This run uses the ASAP7 PDK with modified .lib files. The gates' delay, capacitance and power values were changed, so the results differ from those of the original ASAP7. The other PDK files (.lef, .gds, wire RC) are unchanged.

File: src/rtl/serial_adder_4_bit.sv
// serial_adder_4_bit: bit-serial ripple adder, one full-adder step per clock.
// A start in IDLE captures the operands and carry-in. RUN then processes
// WIDTH bits, LSB first. DONE presents {c_out_r, sum_r} until out_ready.
module serial_adder_4_bit #(
    parameter int WIDTH = 4
) (
    input  logic             clk,
    input  logic             rst,
    input  logic             start,
    input  logic [WIDTH-1:0] a,
    input  logic [WIDTH-1:0] b,
    input  logic             cin,
    input  logic             out_ready,
    output logic             busy,
    output logic             out_valid,
    output logic [WIDTH-1:0] sum_r,
    output logic             c_out_r
);

    localparam int CW = $clog2(WIDTH) + 1;
    localparam logic [CW-1:0] LAST_BIT = CW'(WIDTH - 1);

    typedef enum logic [1:0] {
        IDLE,
        RUN,
        DONE
    } state_t;

    state_t           state;
    state_t           state_next;
    logic [WIDTH-1:0] a_sh;
    logic [WIDTH-1:0] b_sh;
    logic             carry;
    logic [CW-1:0]    cnt;
    logic             fa_s;
    logic             fa_c;
    logic             last_bit;

    // Next-state decode and the single 1-bit full adder
    always_comb begin
        state_next = state;
        fa_s       = a_sh[0] ^ b_sh[0] ^ carry;
        fa_c       = (a_sh[0] & b_sh[0]) | (carry & (a_sh[0] ^ b_sh[0]));
        last_bit   = (cnt == LAST_BIT);
        case (state)
            IDLE:    if (start)     state_next = RUN;
            RUN:     if (last_bit)  state_next = DONE;
            DONE:    if (out_ready) state_next = IDLE;
            default:                state_next = IDLE;
        endcase
    end

    // State, datapath shift registers and registered outputs
    always_ff @(posedge clk) begin
        if (rst) begin
            state     <= IDLE;
            busy      <= 1'b0;
            out_valid <= 1'b0;
            sum_r     <= '0;
            c_out_r   <= 1'b0;
            a_sh      <= '0;
            b_sh      <= '0;
            carry     <= 1'b0;
            cnt       <= '0;
        end else begin
            state     <= state_next;
            busy      <= (state_next == RUN);
            out_valid <= (state_next == DONE);
            case (state)
                IDLE: begin
                    if (start) begin
                        a_sh  <= a;
                        b_sh  <= b;
                        carry <= cin;
                        cnt   <= '0;
                    end
                end
                RUN: begin
                    // Sum bits enter the A register at its MSB as operand bits leave
                    // at the LSB, so after WIDTH steps A holds the whole sum.
                    a_sh  <= {fa_s, a_sh[WIDTH-1:1]};
                    b_sh  <= {1'b0, b_sh[WIDTH-1:1]};
                    carry <= fa_c;
                    cnt   <= cnt + CW'(1);
                    if (last_bit) begin
                        sum_r   <= {fa_s, a_sh[WIDTH-1:1]};
                        c_out_r <= fa_c;
                    end
                end
                default: begin
                end
            endcase
        end
    end

endmodule

File: config.mk
export PLATFORM = asap7
export DESIGN_NAME = serial_adder_4_bit
export DESIGN_NICKNAME = d
export VERILOG_FILES = /design/src/rtl/serial_adder_4_bit.sv
export SDC_FILE = /design/constraint.sdc
export NUM_CORES = 1
export LEC_CHECK = 0
export BUFFER_PORTS_ARGS = -buffer_cell BUFx4_ASAP7_75t_R
export CAP_MARGIN = 20
export CORE_MARGIN = 1.5
export CORE_UTILIZATION = 61
export CORNER = TC
export CTS_BUF_LIST = BUFx4_ASAP7_75t_R BUFx8_ASAP7_75t_R
export DETAILED_ROUTE_END_ITERATION = 16
export PLACE_DENSITY = 0.85
export SETUP_SLACK_MARGIN = 15.0
export SLEW_MARGIN = 25
export SYNTH_ARGS = -nofsm -noshare
export SYNTH_HDL_FRONTEND = slang
export SYNTH_SLANG_ARGS = --single-unit
export TC_NLDM_LIB_FILES = /design/modified/asap7sc7p5t_AO_RVT_TT_nldm_211120.lib /design/modified/asap7sc7p5t_INVBUF_RVT_TT_nldm_220122.lib /design/modified/asap7sc7p5t_OA_RVT_TT_nldm_211120.lib /design/modified/asap7sc7p5t_SIMPLE_RVT_TT_nldm_211120.lib /design/modified/asap7sc7p5t_SEQ_RVT_TT_nldm_220123.lib
File: constraint.sdc
# times in ps, capacitances in fF
create_clock -name clk -period 840 [get_ports clk]
set_input_delay 168 -clock clk [delete_from_list [all_inputs] [get_ports clk]]
set_output_delay 168 -clock clk [all_outputs]
set_load 5 [all_outputs]
File: asap7_excerpts/config.mk
# Excerpt of asap7/config.mk
# The design's config.mk overrides what is set with ?=.
export DONT_USE_CELLS          = *x1p*_ASAP7* *xp*_ASAP7*
export DONT_USE_CELLS          += SDF* ICG*
export IO_PLACER_H             ?= M4
export IO_PLACER_V             ?= M5
export MIN_ROUTING_LAYER       ?= M2
export MIN_CLK_ROUTING_LAYER   ?= M4
export MAX_ROUTING_LAYER       ?= M7
File: asap7_excerpts/tech.lef
# Excerpt of asap7/lef/asap7_tech_1x_201209.lef
LAYER M1
  TYPE ROUTING ;
  DIRECTION VERTICAL ;
  PITCH 0.036 ;
  WIDTH 0.018 ;
END M1
LAYER M2
  TYPE ROUTING ;
  DIRECTION HORIZONTAL ;
  WIDTH 0.018 ;
  PITCH 0.045 0.036 ;
END M2
LAYER M3
  TYPE ROUTING ;
  DIRECTION VERTICAL ;
  PITCH 0.036 ;
  WIDTH 0.018 ;
END M3
LAYER M4
  TYPE ROUTING ;
  DIRECTION HORIZONTAL ;
  PITCH 0.048 ;
  WIDTH 0.024 ;
END M4
LAYER M5
  TYPE ROUTING ;
  DIRECTION VERTICAL ;
  PITCH 0.048 ;
  WIDTH 0.024 ;
END M5
LAYER M6
  TYPE ROUTING ;
  DIRECTION HORIZONTAL ;
  PITCH 0.064 ;
  WIDTH 0.032 ;
END M6
LAYER M7
  TYPE ROUTING ;
  DIRECTION VERTICAL ;
  PITCH 0.064 ;
  WIDTH 0.032 ;
  TYPE ROUTING ;
  DIRECTION VERTICAL ;
END M7
# Excerpt of asap7/lef/asap7sc7p5t_28_R_1x_220121a.lef
SITE asap7sc7p5t
  CLASS CORE ;
  SIZE 0.054 BY 0.270 ;
END asap7sc7p5t
File: asap7_excerpts/setRC.tcl
# Excerpt of asap7/setRC.tcl
# Resistance in kohm and capacitance in fF, per um of wire. Final timing uses extracted values instead.
set_layer_rc -layer M2 -resistance 4.62311E-02 -capacitance 1.84542E-01
set_layer_rc -layer M3 -resistance 3.63251E-02 -capacitance 1.53955E-01
set_layer_rc -layer M4 -resistance 2.03083E-02 -capacitance 1.89434E-01
set_layer_rc -layer M5 -resistance 1.93005E-02 -capacitance 1.71593E-01
set_layer_rc -layer M6 -resistance 1.18619E-02 -capacitance 1.76146E-01
set_layer_rc -layer M7 -resistance 1.25311E-02 -capacitance 1.47030E-01
set_wire_rc -signal -resistance 3.23151E-02 -capacitance 1.73323E-01
set_wire_rc -clock -resistance 5.13971E-02 -capacitance 1.44549E-01
File: asap7_excerpts/modified/cells.lib
/* modified .lib: these are not the original PDK's values */
/* An excerpt, not the whole library; the values are the modified ones that the flow read. It holds,
   for a selection of cell families, the type with the most total area after synthesis (run 1). Some
   cells of the worst setup path after layout (run 1) are included. Some of that path's arcs have
   their delay table, with only the index points near the path's slews and loads. Further tables are
   examples, with their first few index points only. Units and nominal conditions, the same in each
   file, are given once. Everything else is left out. */
/* /design/modified/asap7sc7p5t_AO_RVT_TT_nldm_211120.lib (modified) */
library (asap7sc7p5t_AO_RVT_TT_nldm_211120) {
  delay_model : table_lookup;
  capacitive_load_unit (1,ff);
  leakage_power_unit : "1pW";
  time_unit : "1ps";
  voltage_unit : "1V";
  input_threshold_pct_fall : 50;
  input_threshold_pct_rise : 50;
  nom_voltage : 0.7;
  output_threshold_pct_fall : 50;
  output_threshold_pct_rise : 50;
  slew_lower_threshold_pct_fall : 10;
  slew_lower_threshold_pct_rise : 10;
  slew_upper_threshold_pct_fall : 90;
  slew_upper_threshold_pct_rise : 90;
  lu_table_template (delay_template_7x7_x1) {
    variable_1 : input_net_transition;
    variable_2 : total_output_net_capacitance;
  }
  cell (AOI221x1_ASAP7_75t_R) {
    area : 0.20412;
    leakage_power () {
      value : 77.9111;
    }
    pin (Y) {
      direction : output;
      function : "(!A1 * !B1 * !C) + (!A1 * !B2 * !C) + (!A2 * !B1 * !C) + (!A2 * !B2 * !C)";
      timing () {
        related_pin : "A1";
        timing_sense : negative_unate;
        timing_type : combinational;
        cell_rise (delay_template_7x7_x1) {
          index_1 ("5, 10");
          index_2 ("0.72, 1.44");
          values ( \
            "12.8719, 16.7322", \
            "14.056, 17.9484" \
          );
        }
      }
    }
    pin (A1) {
      direction : input;
      capacitance : 0.749935;
    }
    pin (A2) {
      direction : input;
      capacitance : 0.710143;
    }
    pin (B1) {
      direction : input;
      capacitance : 0.749666;
    }
    pin (B2) {
      direction : input;
      capacitance : 0.714939;
    }
    pin (C) {
      direction : input;
      capacitance : 0.738866;
    }
  }
}
/* /design/modified/asap7sc7p5t_INVBUF_RVT_TT_nldm_220122.lib (modified) */
library (asap7sc7p5t_INVBUF_RVT_TT_nldm_211120) {
  lu_table_template (delay_template_7x7_x1) {
    variable_1 : input_net_transition;
    variable_2 : total_output_net_capacitance;
  }
  cell (BUFx4_ASAP7_75t_R) {
    area : 0.10206;
    pin (Y) {
      direction : output;
      function : "A";
      timing () {
        related_pin : "A";
        timing_sense : positive_unate;
        timing_type : combinational;
        cell_fall (delay_template_7x7_x1) {
          index_1 ("20, 40, 80");
          index_2 ("2.88, 5.76");
          values ( \
            "31.7872, 35.4613", \
            "39.3007, 42.9702", \
            "51.4796, 55.3779" \
          );
        }
      }
    }
    pin (A) {
      direction : input;
      capacitance : 0.517201;
    }
  }
  cell (BUFx6f_ASAP7_75t_R) {
    area : 0.1458;
    leakage_power () {
      value : 147.338;
    }
    pin (Y) {
      direction : output;
      function : "A";
    }
    pin (A) {
      direction : input;
      capacitance : 1.15476;
    }
  }
  cell (INVx1_ASAP7_75t_R) {
    area : 0.04374;
    leakage_power () {
      value : 28.1373;
    }
    pin (Y) {
      direction : output;
      function : "!A";
    }
    pin (A) {
      direction : input;
      capacitance : 0.52074;
    }
  }
  cell (INVx4_ASAP7_75t_R) {
    area : 0.08748;
    pin (Y) {
      direction : output;
      function : "!A";
      timing () {
        related_pin : "A";
        timing_sense : negative_unate;
        timing_type : combinational;
        cell_fall (delay_template_7x7_x1) {
          index_1 ("160, 320");
          index_2 ("2.88, 5.76");
          values ( \
            "23.2398, 32.98", \
            "29.2994, 42.7167" \
          );
        }
      }
    }
    pin (A) {
      direction : input;
      capacitance : 1.96262;
    }
  }
}
/* /design/modified/asap7sc7p5t_OA_RVT_TT_nldm_211120.lib (modified) */
library (asap7sc7p5t_OA_RVT_TT_nldm_211120) {
  lu_table_template (delay_template_7x7_x1) {
    variable_1 : input_net_transition;
    variable_2 : total_output_net_capacitance;
  }
  power_lut_template (power_template_7x7_x1) {
    variable_1 : input_transition_time;
    variable_2 : total_output_net_capacitance;
  }
  cell (OA211x2_ASAP7_75t_R) {
    area : 0.11664;
    leakage_power () {
      value : 64.9629;
    }
    pin (Y) {
      direction : output;
      function : "(A1 * B * C) + (A2 * B * C)";
      timing () {
        related_pin : "A1";
        timing_sense : positive_unate;
        timing_type : combinational;
        cell_rise (delay_template_7x7_x1) {
          index_1 ("5, 10, 20");
          index_2 ("1.44, 2.88");
          values ( \
            "22.4023, 25.9675", \
            "23.6022, 27.1719", \
            "26.2378, 29.7946" \
          );
        }
      }
      internal_power () {
        related_pin : "C";
        when : "(!A1 * A2 * B)";
        rise_power (power_template_7x7_x1) {
          index_1 ("5, 10");
          index_2 ("1.44, 2.88");
          values ( \
            "0.260905, 0.269475", \
            "0.258172, 0.266935" \
          );
        }
      }
    }
    pin (A1) {
      direction : input;
      capacitance : 0.385593;
    }
    pin (A2) {
      direction : input;
      capacitance : 0.408357;
    }
    pin (B) {
      direction : input;
      capacitance : 0.311111;
    }
    pin (C) {
      direction : input;
      capacitance : 0.319519;
    }
  }
}
/* /design/modified/asap7sc7p5t_SIMPLE_RVT_TT_nldm_211120.lib (modified) */
library (asap7sc7p5t_SIMPLE_RVT_TT_nldm_211120) {
  lu_table_template (delay_template_7x7_x1) {
    variable_1 : input_net_transition;
    variable_2 : total_output_net_capacitance;
  }
  power_lut_template (power_template_7x7_x1) {
    variable_1 : input_transition_time;
    variable_2 : total_output_net_capacitance;
  }
  cell (AND3x1_ASAP7_75t_R) {
    area : 0.08748;
    leakage_power () {
      value : 42.3192;
    }
    pin (Y) {
      direction : output;
      function : "(A * B * C)";
      timing () {
        related_pin : "A";
        timing_sense : positive_unate;
        timing_type : combinational;
        cell_rise (delay_template_7x7_x1) {
          index_1 ("5, 10, 20");
          index_2 ("0.72, 1.44");
          values ( \
            "31.7596, 37.2441", \
            "33.6386, 39.1916", \
            "37.7944, 43.1878" \
          );
        }
      }
    }
    pin (A) {
      direction : input;
      capacitance : 0.678218;
    }
    pin (B) {
      direction : input;
      capacitance : 0.635967;
    }
    pin (C) {
      direction : input;
      capacitance : 0.635133;
    }
  }
  cell (FAx1_ASAP7_75t_R) {
    area : 0.20412;
    leakage_power () {
      value : 99.7288;
    }
    pin (CON) {
      direction : output;
      function : "(!A * !B) + (!A * !CI) + (!B * !CI)";
      timing () {
        related_pin : "A";
        timing_sense : negative_unate;
        timing_type : combinational;
        cell_rise (delay_template_7x7_x1) {
          index_1 ("5, 10");
          index_2 ("0.72, 1.44");
          values ( \
            "22.9266, 29.652", \
            "24.8363, 31.6259" \
          );
        }
      }
    }
    pin (SN) {
      direction : output;
      function : "(A * B * !CI) + (A * !B * CI) + (!A * B * CI) + (!A * !B * !CI)";
    }
    pin (A) {
      direction : input;
      capacitance : 1.93658;
    }
    pin (B) {
      direction : input;
      capacitance : 2.11651;
    }
    pin (CI) {
      direction : input;
      capacitance : 1.58413;
    }
  }
  cell (NAND2x1_ASAP7_75t_R) {
    area : 0.08748;
    leakage_power () {
      value : 56.566;
    }
    pin (Y) {
      direction : output;
      function : "(!A) + (!B)";
      timing () {
        related_pin : "A";
        timing_sense : negative_unate;
        timing_type : combinational;
        cell_rise (delay_template_7x7_x1) {
          index_1 ("5, 10");
          index_2 ("0.72, 1.44");
          values ( \
            "8.19791, 10.5396", \
            "9.55307, 11.9717" \
          );
        }
      }
      internal_power () {
        related_pin : "B";
        rise_power (power_template_7x7_x1) {
          index_1 ("5, 10");
          index_2 ("0.72, 1.44, 2.88");
          values ( \
            "0.248186, 0.258058, 0.266054", \
            "0.238422, 0.246157, 0.255104" \
          );
        }
      }
    }
    pin (A) {
      direction : input;
      capacitance : 1.20802;
    }
    pin (B) {
      direction : input;
      capacitance : 1.2082;
    }
  }
  cell (NOR2x1_ASAP7_75t_R) {
    area : 0.08748;
    leakage_power () {
      value : 45.1345;
    }
    pin (Y) {
      direction : output;
      function : "(!A * !B)";
      timing () {
        related_pin : "A";
        timing_sense : negative_unate;
        timing_type : combinational;
        cell_rise (delay_template_7x7_x1) {
          index_1 ("5, 10");
          index_2 ("0.72, 1.44");
          values ( \
            "10.3507, 13.4797", \
            "12.0276, 15.1813" \
          );
        }
      }
    }
    pin (A) {
      direction : input;
      capacitance : 0.991346;
    }
    pin (B) {
      direction : input;
      capacitance : 1.00701;
    }
  }
  cell (OR3x1_ASAP7_75t_R) {
    area : 0.08748;
    leakage_power () {
      value : 40.5025;
    }
    pin (Y) {
      direction : output;
      function : "(A) + (B) + (C)";
      timing () {
        related_pin : "A";
        timing_sense : positive_unate;
        timing_type : combinational;
        cell_rise (delay_template_7x7_x1) {
          index_1 ("5, 10, 20");
          index_2 ("0.72, 1.44");
          values ( \
            "14.9013, 18.3288", \
            "16.778, 20.1991", \
            "19.998, 23.4274" \
          );
        }
      }
    }
    pin (A) {
      direction : input;
      capacitance : 0.544188;
    }
    pin (B) {
      direction : input;
      capacitance : 0.508817;
    }
    pin (C) {
      direction : input;
      capacitance : 0.50908;
    }
  }
}
/* /design/modified/asap7sc7p5t_SEQ_RVT_TT_nldm_220123.lib (modified) */
library (asap7sc7p5t_SEQ_RVT_TT_nldm_220123) {
  lu_table_template (delay_template_7x7) {
    variable_1 : input_net_transition;
    variable_2 : total_output_net_capacitance;
  }
  power_lut_template (passive_power_template_7x1) {
    variable_1 : input_transition_time;
  }
  cell (DFFHQNx1_ASAP7_75t_R) {
    area : 0.2916;
    leakage_power () {
      value : 121.761;
    }
    pin (QN) {
      direction : output;
      function : "IQN";
      timing () {
        related_pin : "CLK";
        timing_sense : non_unate;
        timing_type : rising_edge;
        cell_rise (delay_template_7x7) {
          index_1 ("20, 40");
          index_2 ("2.88, 5.76, 11.52, 23.04");
          values ( \
            "96.383, 116.21, 151.426, 219.447", \
            "104.442, 124.263, 159.499, 227.496" \
          );
        }
      }
    }
    pin (CLK) {
      direction : input;
      capacitance : 0.43201;
      internal_power () {
        when : "(!D * !QN)";
        fall_power (passive_power_template_7x1) {
          index_1 ("5, 10, 20");
          values ( \
            "0.688604, 0.684486, 0.677407" \
          );
        }
      }
    }
    pin (D) {
      direction : input;
      capacitance : 0.508528;
    }
    ff (IQN,IQNN) {
      clocked_on : "CLK";
      next_state : "!D";
    }
  }
}
The following results are with the modified .lib, not the original.
After elaboration in Yosys (flattened, before gate mapping)
Index checks and enable logic that the tools add are counted.

operators by class
  add/sub/neg operators = 1
  equality and inequality tests = 6
  mux-type cells = 12
  bitwise operators = 5
  reductions and logical operators = 4

operators by type and width
  cell                                                                    count
  4-bit case mux with 2 select lines                                      2
  4-bit two-way mux                                                       2
  2-bit two-way mux                                                       3
  2-bit case mux with 3 select lines                                      1
  3-bit case mux with 2 select lines                                      1
  2-bit by 1-bit equality test with 1-bit output (second input constant)  2
  2-bit equality test (second input constant)                             2
  2-bit AND reduction                                                     2
  3-bit by 1-bit adder with 3-bit output (second input constant)          1
  3-bit by 2-bit equality test with 1-bit output (second input constant)  1
  3-bit two-way mux                                                       1
  1-bit bitwise AND                                                       2
  2-bit logical NOT                                                       1
  2-bit != test (second input constant)                                   1
  1-bit case mux with 2 select lines                                      1
  2-bit nonzero test                                                      1
  1-bit bitwise XOR                                                       2
  1-bit two-way mux                                                       1
  1-bit OR                                                                1

storage, ports and cells
  register bits after elaboration = 21
  word-level logic and storage cells = 37

Logic depth before layout (Yosys ltp)
Gate-level depths: netlist (run 1).

  depth after elaboration = 4
  depth in mapped cells = 7
  depth with buffers taken out = 6

Least setup slack after synthesis (run 1)
No wires, ideal clock.

  kind = in2reg
  start point = input port rst
  end point = register cnt[1]
  setup time = 31.3 ps
  arrival time = 275.9 ps
  slack = 532.7 ps
  stages = 4
  buffers on the path = 2
  cells stage by stage = BUFx2 > INVx1 > BUFx2 > AND3x1

RTL lines
  item                  line  RTL
  from (decl)           8     input logic rst,
  to (signal assigned)  84    cnt <= cnt + CW'(1);
  to (decl)             34    logic [CW-1:0] cnt;

No word-level cell between the ends.

Worst setup path in the final report (run 1)
  start point = register out_valid
  end point = output port out_valid

RTL lines
  item                    line  RTL
  from (decl)             15    output logic out_valid,
  from (signal assigned)  68    out_valid <= (state_next == DONE);

No word-level cell between the ends.

Use of the excerpt's cells after synthesis (run 1)
instances and area
  cell              count  area (um2)
  DFFHQNx1          19     5.540
  OA211x2           11     1.283
  NAND2x1           14     1.225
  BUFx6f            7      1.021
  AND3x1            8      0.700
  INVx1             15     0.656
  AOI221x1          3      0.612
  FAx1              1      0.204
  NOR2x1            2      0.175
  OR3x1             2      0.175
  INVx4             1      0.087
  other types (10)  30     2.756
  all cells         113    14.434

Worst setup path after layout (run 1), arc by arc
Loads are pin plus wire capacitance. Wire resistance can move a delay away from a plain table lookup.

start of the path
  kind = reg2out
  launch clock arrival = 50.5 ps

arc by arc
  cell      arc        edges         input wire delay (ps)  input slew (ps)  load (fF)  cell delay (ps)  output arrival (ps)
  DFFHQNx1  CLK to QN  rise to rise  0.0                    20.4             11.26      149.5            200.0
  INVx4     A to Y     rise to fall  1.0                    165.3            1.11       17.4             218.3
  BUFx4     A to Y     fall to fall  0.1                    25.8             5.14       36.6             255.0

at the end point
  arrival time = 255.4 ps
  required time = 672.0 ps
  slack = 416.6 ps

The following results are with the modified .lib, not the original.
==> impl_results.md, run 1 <==
* Critical path startpoint: out_valid$_SDFF_PP0_
* M2 Routed Length at 89 um
* DR WL M3 at 101 um
* Register area share after synthesis at 0.384
* Reg2reg start: out_valid$_SDFF_PP0_
* Antenna cells at 0
* Starting density of the core at 0.654
* Die height at 7.86 um
* Leakage power at 6.63 nW
* Library cells used by synthesis at 21
* Clk buf depth at 2
* Largest net degree at the start of global routing at 16
* Clock slew at reported path FFs at between 20 and 25 ps
* Input/output buffers at 19
* Hold_ws at around 80 ps
* Fillers at 118
* Fmax at around 2400 MHz
* Layout net count at 134
* Layout cell share with drive strength beyond 1 at 0.353
* Ports at 20
* Syn_nets at between 100 and 150
* Post-CTS Repair Setup Buffers at 0
* Starting DRC count in detailed routing at 42
* CP startpoint kind: register
* GRT Total Usage at 0.0470
* TritonCTS clock tree: built
* Hold depth at 1
* Total power at 0.0622 mW
* Routability cong. at 0.476
* DRC violations left at 0
* Pwr/cell area at just under 4000 mW/mm2
* Commonest non-fill, non-tap cell in the layout: BUFx4
* TritonCTS Buffers at 3
* Ys Warns at 1
* CTS Sinks at 19
* Total vias in the final route at roughly 900
* Routed vias/inst at between 5 and 6
* Max VDD drop at around 0.0014 V
* Most frequent cells in the layout: 23 x BUFx4, 19 x DFFHQNx1, 15 x INVx1, 14 x NAND2x1, 11 x OA211x2
* Slew @ Worst Pin at 165 ps
* GRT overflow at 0
* Worst hold path type: reg2reg
* CP Max Fanout at 13
* H-tree levels at 1
* Final Slew Violations at 0
* Die area at ~62 um2
* Die W at around 7.9 um
* Cell count after synthesis at 113
* CTS Hold Buffers Added at 0
* Hold Crit Start: b_sh[0]$_SDFFE_PP0P_
* # Max-Cap Violations at 0
* Core Footprint at approximately 22 um2
* Max Used Layer: M5
* CP required at around 670 ps
* Setup TNS after final layout at 0 ps
* Post-Route Utilization at 0.726
* Syn_area_per_cell at approximately 0.13 um2
* Final worst-path cycle share at 0.504
* Clk Latency, worst-skew pair at 51 ps
* Arr. time, crit path at approximately 260 ps
* HPWL after detailed placement at approximately 170 um
* Resized cells post-CTS at 0
* First-pass GRT wire length at between 300 and 400 um
* Number of global-route vias before repair at roughly 890
* Mean routed wirelength per cell at approximately 1.4 um
* Slew Limit Headroom at 0.483
* Pre-Repair DR Iteration Count at 2
* Row cnt at 17
* M4 wire length at 17 um
* Critical path capture point type: primary output
* WS Path Type: reg2out
* # setup viols final at 0
* Post-route minimum period at 423 ps
* Cell Area, Synth at ~14 um2
* R2R depth at 4
* Synthesized flop and latch total at 19
* Layout area overhead at 10.9%
* DRT antenna net count at 0
* Final wirelength at ~220 um
* Final Hold Viols at 0
* Clk root buf: BUFx4
* Status: finished clean
* Clk_skew at slightly below 2 ps
* RSZ-0062 raised after global routing: false
-- path summary, 6_finish.rpt --
check	to	slack, ps
max	out_valid	417
min	b_sh[0]$_SDFFE_PP0P_	80
max reg2reg	c_out_r$_SDFFE_PP0P_	519
min reg2reg	b_sh[0]$_SDFFE_PP0P_	80
-- where the power goes --
| group | internal [mW] | leakage, nW | total (mW) | switching [mW] |
|---|---|---|---|---|
| Sequential | 0.0341 | 2.25 | 0.0352 | 0.00112 |
| Clock | 0.00899 | 0.172 | 0.0166 | 0.00762 |
| Combinational | 0.00591 | 4.21 | 0.0104 | 0.00445 |
-- cell usage after synthesis (all sizes together) --
cell type | instances | share of area
OR4 | 1 | 0.0071
OR3 | 2 | 0.012
AOI21 | 2 | 0.016
AOI221 | 3 | 0.042
AND4 | 1 | 0.0071
OAI21 | 3 | 0.024
FA | 1 | 0.014
INV | 17 | 0.056
OR5 | 1 | 0.0081
AND3 | 8 | 0.048
AO21 | 5 | 0.030
NAND2 | 14 | 0.085
DFFHQN | 19 | 0.38
NOR2 | 2 | 0.012
OA211 | 11 | 0.089
OA21 | 6 | 0.042
BUF | 17 | 0.12
-- per-stage QoR --
stage | setup WS [ps] | area, um2 | cells
after floorplan | 533 | 14.4 | 113
after global placement | 479 | 15.6 | 149
after detailed placement | 477 | 15.6 | 149
after CTS | 415 | 16.0 | 153
after global routing | 408 | 16.0 | 153
final | 417 | 16.0 | 153
-- kinds of logic (layout without fill, tap and decap cells) --
group	after synthesis	count (layout)	synth area share
buf+inv	34	40	0.178
compound gates	30	30	0.244
fa+ha+maj	1	1	0.0141
simple gates	29	29	0.180
flops	19	19	0.384
-- state kept, by name (all words and copies together), names as in the netlist --
register   cells
out_valid      1
a_sh           4
cnt            3
sum_r          4
state          1
c_out_r        1
b_sh           4
carry          1
-- critical path, cell delays in order (launching register included) --
cell and delay [ps]:
DFFHQNx1 149, INVx4 17, BUFx4 37
-- per-layer routing --
metal / vias to the layer above / global-route usage
M7: - / 0
M4: 12 / 0.0200
M3: 37 / 0.0890
M5: 0 / 0.0182
M1: 378 / -
M2: 475 / 0.103
M6: 0 / 0
-- layout make-up --
class	count	area (um2)	area share
inverter	17	0.802	0.0501
multi-input combinational	60	6.33	0.395
sequential	19	5.54	0.346
clock buffer	4	0.408	0.0255
timing repair buffer	19	1.94	0.121
tap	34	0.991	0.0619
(Power assumes the default switching activity.)
==> inputs of run 2 (changes only) <==
--- a/config.mk
+++ b/config.mk
@@ -8,11 +8,11 @@
 export BUFFER_PORTS_ARGS = -buffer_cell BUFx4_ASAP7_75t_R
 export CAP_MARGIN = 20
 export CORE_MARGIN = 1.5
-export CORE_UTILIZATION = 61
+export CORE_UTILIZATION = 57
 export CORNER = TC
 export CTS_BUF_LIST = BUFx4_ASAP7_75t_R BUFx8_ASAP7_75t_R
 export DETAILED_ROUTE_END_ITERATION = 16
-export PLACE_DENSITY = 0.85
+export PLACE_DENSITY = 0.8
 export SETUP_SLACK_MARGIN = 15.0
 export SLEW_MARGIN = 25
 export SYNTH_ARGS = -nofsm -noshare
==> constraint.sdc (replaced) <==
# times in ps, capacitances in fF
create_clock -name clk -period 420 [get_ports clk]
set_input_delay 84 -clock clk [delete_from_list [all_inputs] [get_ports clk]]
set_output_delay 84 -clock clk [all_outputs]
set_load 5 [all_outputs]
The following results are with the modified .lib, not the original.
==> impl_results.md, run 2 (synthesis results as in run 1) <==
* Total vias in the final route at 920 (+2.0%)
* Hold Crit Start: rst
* Clock slew at reported path FFs at 20 ps (about the same)
* Buf/Inv on CP at 2 (unchanged)
* Post-CTS Repair Setup Buffers at 0 (unchanged)
* CP startpoint kind: register
* DRC violations left at 0 (unchanged)
* Reg2reg start: state[0]$_SDFF_PP0_
* Arr. time, crit path at 231 ps (-25 ps)
* Max stage delay on crit path at 95 ps (-54 ps)
* Most frequent cells in the layout: 23 x BUFx4, 19 x DFFHQNx1, 15 x INVx1, 14 x NAND2x1, 11 x OA211x2
* Die height at 8.03 um (+2.1%)
* TritonCTS clock tree: built
* DRT antenna net count at 0 (unchanged)
* Layout area overhead at 11.9%
* Top Registers: a_sh: 4 flops, b_sh: 4 flops, sum_r: 4 flops
* Worst r2r dst: cnt[1]$_SDFFE_PP0P_
* Pwr/cell area at 7680 mW/mm2 (+98%)
* First-pass GRT wire length at 367 um (-1.6%)
* Final Hold Viols at 0 (unchanged)
* TritonCTS Buffers at 3 (unchanged)
* Slew @ Worst Pin at 118 ps (-47.5 ps)
* HPWL after detailed placement at 168 um (+0.12%)
* Critical Path, Cell by Cell: INVx2, BUFx4
* Status: finished clean
* Input/output buffers at 19 (unchanged)
* CP Max Fanout at 12 (-1)
* H-tree levels at 1 (unchanged)
* Core Footprint at 24.1 um2 (+9.5%)
* Layout cell share with drive strength beyond 1 at 0.358 (+0.00539)
* Layout net count at 135 (+0.75%)
* Clk buf depth at 2 (unchanged)
* Clk root buf: BUFx4
* Largest net degree at the start of global routing at 16 (unchanged)
* Commonest non-fill, non-tap cell in the layout: BUFx4
* Antenna cells at 0 (unchanged)
* GRT overflow at 0 (unchanged)
* Starting density of the core at 0.598 (-0.0565)
* Reg-to-reg slack, setup at 134 ps (-384 ps)
* Routed vias/inst at 5.90 (about the same)
* Slowest CP cell: DFFHQNx1
* Routability cong. at 0.483 (+1.4%)
* Finished Cell Area at 16.2 um2 (+0.91%)
* Critical path startpoint: state[0]$_SDFF_PP0_
* Final worst-path cycle share at 0.749
* WS Path Type: reg2out
* Fmax at roughly 3200 MHz
* Mean routed wirelength per cell at 1.37 um (-3.7%)
* # setup viols final at 0 (unchanged)
* CTS Hold Buffers Added at 0 (unchanged)
* Post-route minimum period at between 300 and 400 ps
* Resized cells post-CTS at 0 (unchanged)
* Row cnt at 18 (+1)
* Clk_skew at 2.13 ps (+0.195 ps)
* Max VDD drop at 0.00268 V (+91%)
* Die W at 8.03 um (+2.1%)
* Stages on the worst setup path at 2 (unchanged)
* Number of global-route vias before repair at 874 (-1.7%)
* Clk Latency, worst-skew pair at 51 ps (about the same)
* Pre-Repair DR Iteration Count at 2 (unchanged)
* Setup TNS after final layout at 0 ps (unchanged)
* Worst hold path type: in2reg
* Final Slew Violations at 0 (unchanged)
* Critical path capture point type: primary output
* R2R depth at 4 (unchanged)
* Slew Limit Headroom at 0.632 (+0.148)
* Final wirelength at 213 um (-1.8%)
* CP required at 336 ps (-336 ps)
* Die area at 64.5 um2 (+4.3%)
* CP top delay family: flip-flops
* RSZ-0062 raised after global routing: false
* Post-placement cell area at 15.7 um2 (+0.93%)
* Crit path to: busy
* CTS Sinks at 19 (unchanged)
* # Max-Cap Violations at 0 (unchanged)
* Ports at 20 (unchanged)
* GRT Total Usage at 0.0418 (-0.00523)
* Starting DRC count in detailed routing at 52 (+24%)
* Leakage power at 6.70 nW (+1.1%)
run 2: per-layer routing:
layer / global-route usage / vias up / share of wire / routed length (um)
M1: - / 380 / - / -
M2: 0.0944 / 487 / 0.43 / 91
M3: 0.0764 / 43 / 0.46 / 97
M4: 0.0180 / 10 / 0.070 / 15
M5: 0.0164 / 0 / 0.038 / 8
M6: 0 / 0 / 0 / 0
M7: 0 / - / 0 / 0
run 2: per-stage QoR:
| step | utilization | power, mW | worst slack [ps] | hold slack, ps | cells |
|---|---|---|---|---|---|
| global route | 0.669 | 0.127 | 100 | 42.9 | 156 |
| floorplan | - | 0.0910 | 138 | 75.2 | 113 |
| global placement | 0.652 | 0.0934 | 141 | 77.1 | 152 |
| detailed placement | 0.652 | 0.0935 | 132 | 77.8 | 152 |
| CTS | 0.669 | 0.124 | 106 | 42.5 | 156 |
| finish | 0.669 | 0.124 | 105 | 43.2 | 156 |
run 2: where the power goes:
group | internal (mW) | leakage (nW) | switching, mW | total (mW)
registers | 0.0681 | 2.25 | 0.00221 | 0.0703
logic | 0.0118 | 4.28 | 0.00888 | 0.0207
clock network | 0.0180 | 0.172 | 0.0150 | 0.0330
run 2: worst min-delay path by stage:
stage,slack [ps],end,cells after the start
floorplan,75,b_sh[1]$_SDFFE_PP0P_,1
global placement,77,b_sh[1]$_SDFFE_PP0P_,1
detailed placement,78,b_sh[2]$_SDFFE_PP0P_,1
CTS,42,out_valid$_SDFF_PP0_,2
global route,43,cnt[2]$_SDFFE_PP0P_,2
finish,43,out_valid$_SDFF_PP0_,2
run 2: final cells by class:
class                      instances  area [um2]
timing repair buffer              20        2.03
multi-input combinational         60        6.33
clock buffer                       4       0.408
inverter                          17       0.802
tap                               36        1.05
sequential                        19        5.54
fill                             137        7.99
run 2: worst reg2reg max path, stage by stage (launching register included):
cell      delay [ps]
DFFHQNx1          97
INVx2             36
OAI21x1           62
OR3x1             38
AND3x1            36
==> inputs of run 3 (changes only) <==
==> constraint.sdc (replaced) <==
# times in ps, capacitances in fF
create_clock -name clk -period 316 [get_ports clk]
set_input_delay 63.2 -clock clk [delete_from_list [all_inputs] [get_ports clk]]
set_output_delay 63.2 -clock clk [all_outputs]
set_load 5 [all_outputs]
The following results are with the modified .lib, not the original.
==> impl_results.md, run 3 (synthesis results as in run 1) <==
* Status: finished clean
* Stages on the worst setup path at 2 (unchanged)
* Core Footprint at 24.1 um2 (unchanged)
* Antenna cells at 0 (unchanged)
* # setup viols final at 0 (unchanged)
* Critical path startpoint: state[0]$_SDFF_PP0_
* Routability cong. at 0.478 (-0.93%)
* Most frequent cells in the layout: 23 x BUFx4, 19 x DFFHQNx1, 15 x INVx1, 14 x NAND2x1, 11 x OA211x2
* Slowest CP cell: DFFHQNx1
* Leakage power at 6.82 nW (+1.7%)
* Final Hold Viols at 0 (unchanged)
* Reg2reg start: a_sh[0]$_SDFFE_PP0P_
* First-pass GRT wire length at 390 um (+6.3%)
* GRT overflow at 0 (unchanged)
* Resized cells post-CTS at 0 (unchanged)
* Clk_skew at 2.92 ps (+0.796 ps)
* Pre-Repair DR Iteration Count at 3 (+1)
* Post-CTS Repair Setup Buffers at 0 (unchanged)
* R2R depth at 6 (+2)
* CP top delay family: flip-flops
* Worst r2r dst: a_sh[3]$_SDFFE_PP0P_
* HPWL after detailed placement at 170 um (+1.3%)
* Crit path to: busy
* Layout cell share with drive strength beyond 1 at 0.369 (+0.0105)
* Slew @ Worst Pin at 118 ps (+0.519 ps)
* Commonest non-fill, non-tap cell in the layout: BUFx4
* Reg-to-reg slack, setup at 45 ps (-89 ps)
* Setup TNS after final layout at 0 ps (unchanged)
* CP required at 253 ps (-83 ps)
* Number of global-route vias before repair at 899 (+2.9%)
* Ports at 20 (unchanged)
* H-tree levels at 1 (unchanged)
* Total vias in the final route at 929 (+0.98%)
* Final worst-path cycle share at 0.935
* Post-route minimum period at 296 ps
* # Max-Cap Violations at 0 (unchanged)
* WS Path Type: reg2out
* Hold_ws at 20.6 ps (-22.5 ps)
* Layout area overhead at 13.2%
* TritonCTS clock tree: built
* Clk buf depth at 2 (unchanged)
* Max stage delay on crit path at 101 ps (+6 ps)
* Arr. time, crit path at 232 ps (+2 ps)
* Die W at 8.03 um (unchanged)
* Critical path capture point type: primary output
* RSZ-0062 raised after global routing: false
* Fillers at 134 (-2.2%)
* Max VDD drop at 0.00403 V (+51%)
* Largest net degree at the start of global routing at 15 (-1)
* Slew Limit Headroom at 0.630 (-0.00162)
* Routed vias/inst at 5.88 (-0.30%)
* Top Registers: a_sh: 4 flops, b_sh: 4 flops, sum_r: 4 flops
* Worst hold path type: in2reg
* Die height at 8.03 um (unchanged)
* Clock slew at reported path FFs at 21 ps (about the same)
* Layout net count at 137 (+1.5%)
* Starting DRC count in detailed routing at 21 (-60%)
* DRT antenna net count at 0 (unchanged)
* DRC violations left at 0 (unchanged)
* Row cnt at 18 (unchanged)
* CTS Hold Buffers Added at 0 (unchanged)
* Fmax at about 3400 MHz
* Die area at 64.5 um2 (unchanged)
* Pwr/cell area at 10,200 mW/mm2 (+32%)
* Buf/Inv on CP at 2 (unchanged)
* Final Slew Violations at 0 (unchanged)
* Clk Latency, worst-skew pair at 52 ps (about the same)
* GRT Total Usage at 0.0439 (+0.00215)
* CP Max Fanout at 12 (unchanged)
* TritonCTS Buffers at 3 (unchanged)
* Final wirelength at 222 um (+4.2%)
* CP startpoint kind: register
* Critical Path, Cell by Cell: INVx3, BUFx4
* CTS Sinks at 19 (unchanged)
* Mean routed wirelength per cell at 1.41 um (+2.9%)
* Starting density of the core at 0.598 (unchanged)
* Clk root buf: BUFx4
* Input/output buffers at 19 (unchanged)
## run 3: cell count changes in the layout (fill, tap and decap cells not counted), sizes merged
| cell | previous run | this run |
|---|---|---|
| BUF | 24 | 26 |
## run 3: cell type report
cell class                 instances  area [um2]  area share
timing repair buffer              22        2.20       0.135
inverter                          17       0.816      0.0500
clock buffer                       4       0.408      0.0250
tap                               36        1.05      0.0642
sequential                        19        5.54       0.339
multi-input combinational         60        6.33       0.387
## run 3: worst min path at each step
| stage | cells past startpoint | from | to | slack (ps) |
|---|---|---|---|---|
| final | 2 | rst | cnt[2]$_SDFFE_PP0P_ | 21 |
| after global routing | 2 | rst | out_valid$_SDFF_PP0_ | 21 |
| after CTS | 2 | rst | out_valid$_SDFF_PP0_ | 21 |
| after detailed placement | 1 | b_sh[1]$_SDFFE_PP0P_ | b_sh[1]$_SDFFE_PP0P_ | 79 |
| after global placement | 1 | b_sh[1]$_SDFFE_PP0P_ | b_sh[1]$_SDFFE_PP0P_ | 77 |
| after floorplan | 2 | b[0] | b_sh[0]$_SDFFE_PP0P_ | 68 |
## run 3: per-stage QoR
step	instance area (um2)	cells	util	power [mW]	worst slack (ps)
6_report	16.3	158	0.677	0.166	20.4
4_1_cts	16.3	158	0.676	0.167	16.8
2_1_floorplan	14.4	113	-	0.121	33.6
3_3_place_gp	15.9	154	0.659	0.125	47.8
3_5_place_dp	15.9	154	0.659	0.125	39.2
5_1_grt	16.3	158	0.677	0.170	15.9
## run 3: routing by layer
metal / vias up / part of all wire / routed length, um / global-route usage
M1: 384 / - / - / -
M4: 10 / 0.10 / 23 / 0.0167
M3: 53 / 0.45 / 99 / 0.0769
M7: - / 0 / 0 / 0
M6: 0 / 0 / 0 / 0
M5: 0 / 0.045 / 10 / 0.0195
M2: 482 / 0.40 / 88 / 0.103
## run 3: worst reg2reg max path: stages, from the launching register on
cell and delay (ps):
DFFHQNx1 86, INVx1 26, FAx1 53, INVx1 18, AND3x1 36, AO21x1 15
OA211x2 21
## run 3: power breakdown
part           internal, mW  switching (mW)  total, mW
clock network        0.0239          0.0203     0.0443
registers            0.0905         0.00273     0.0932
logic                0.0163          0.0124     0.0287
total                 0.131          0.0354      0.166
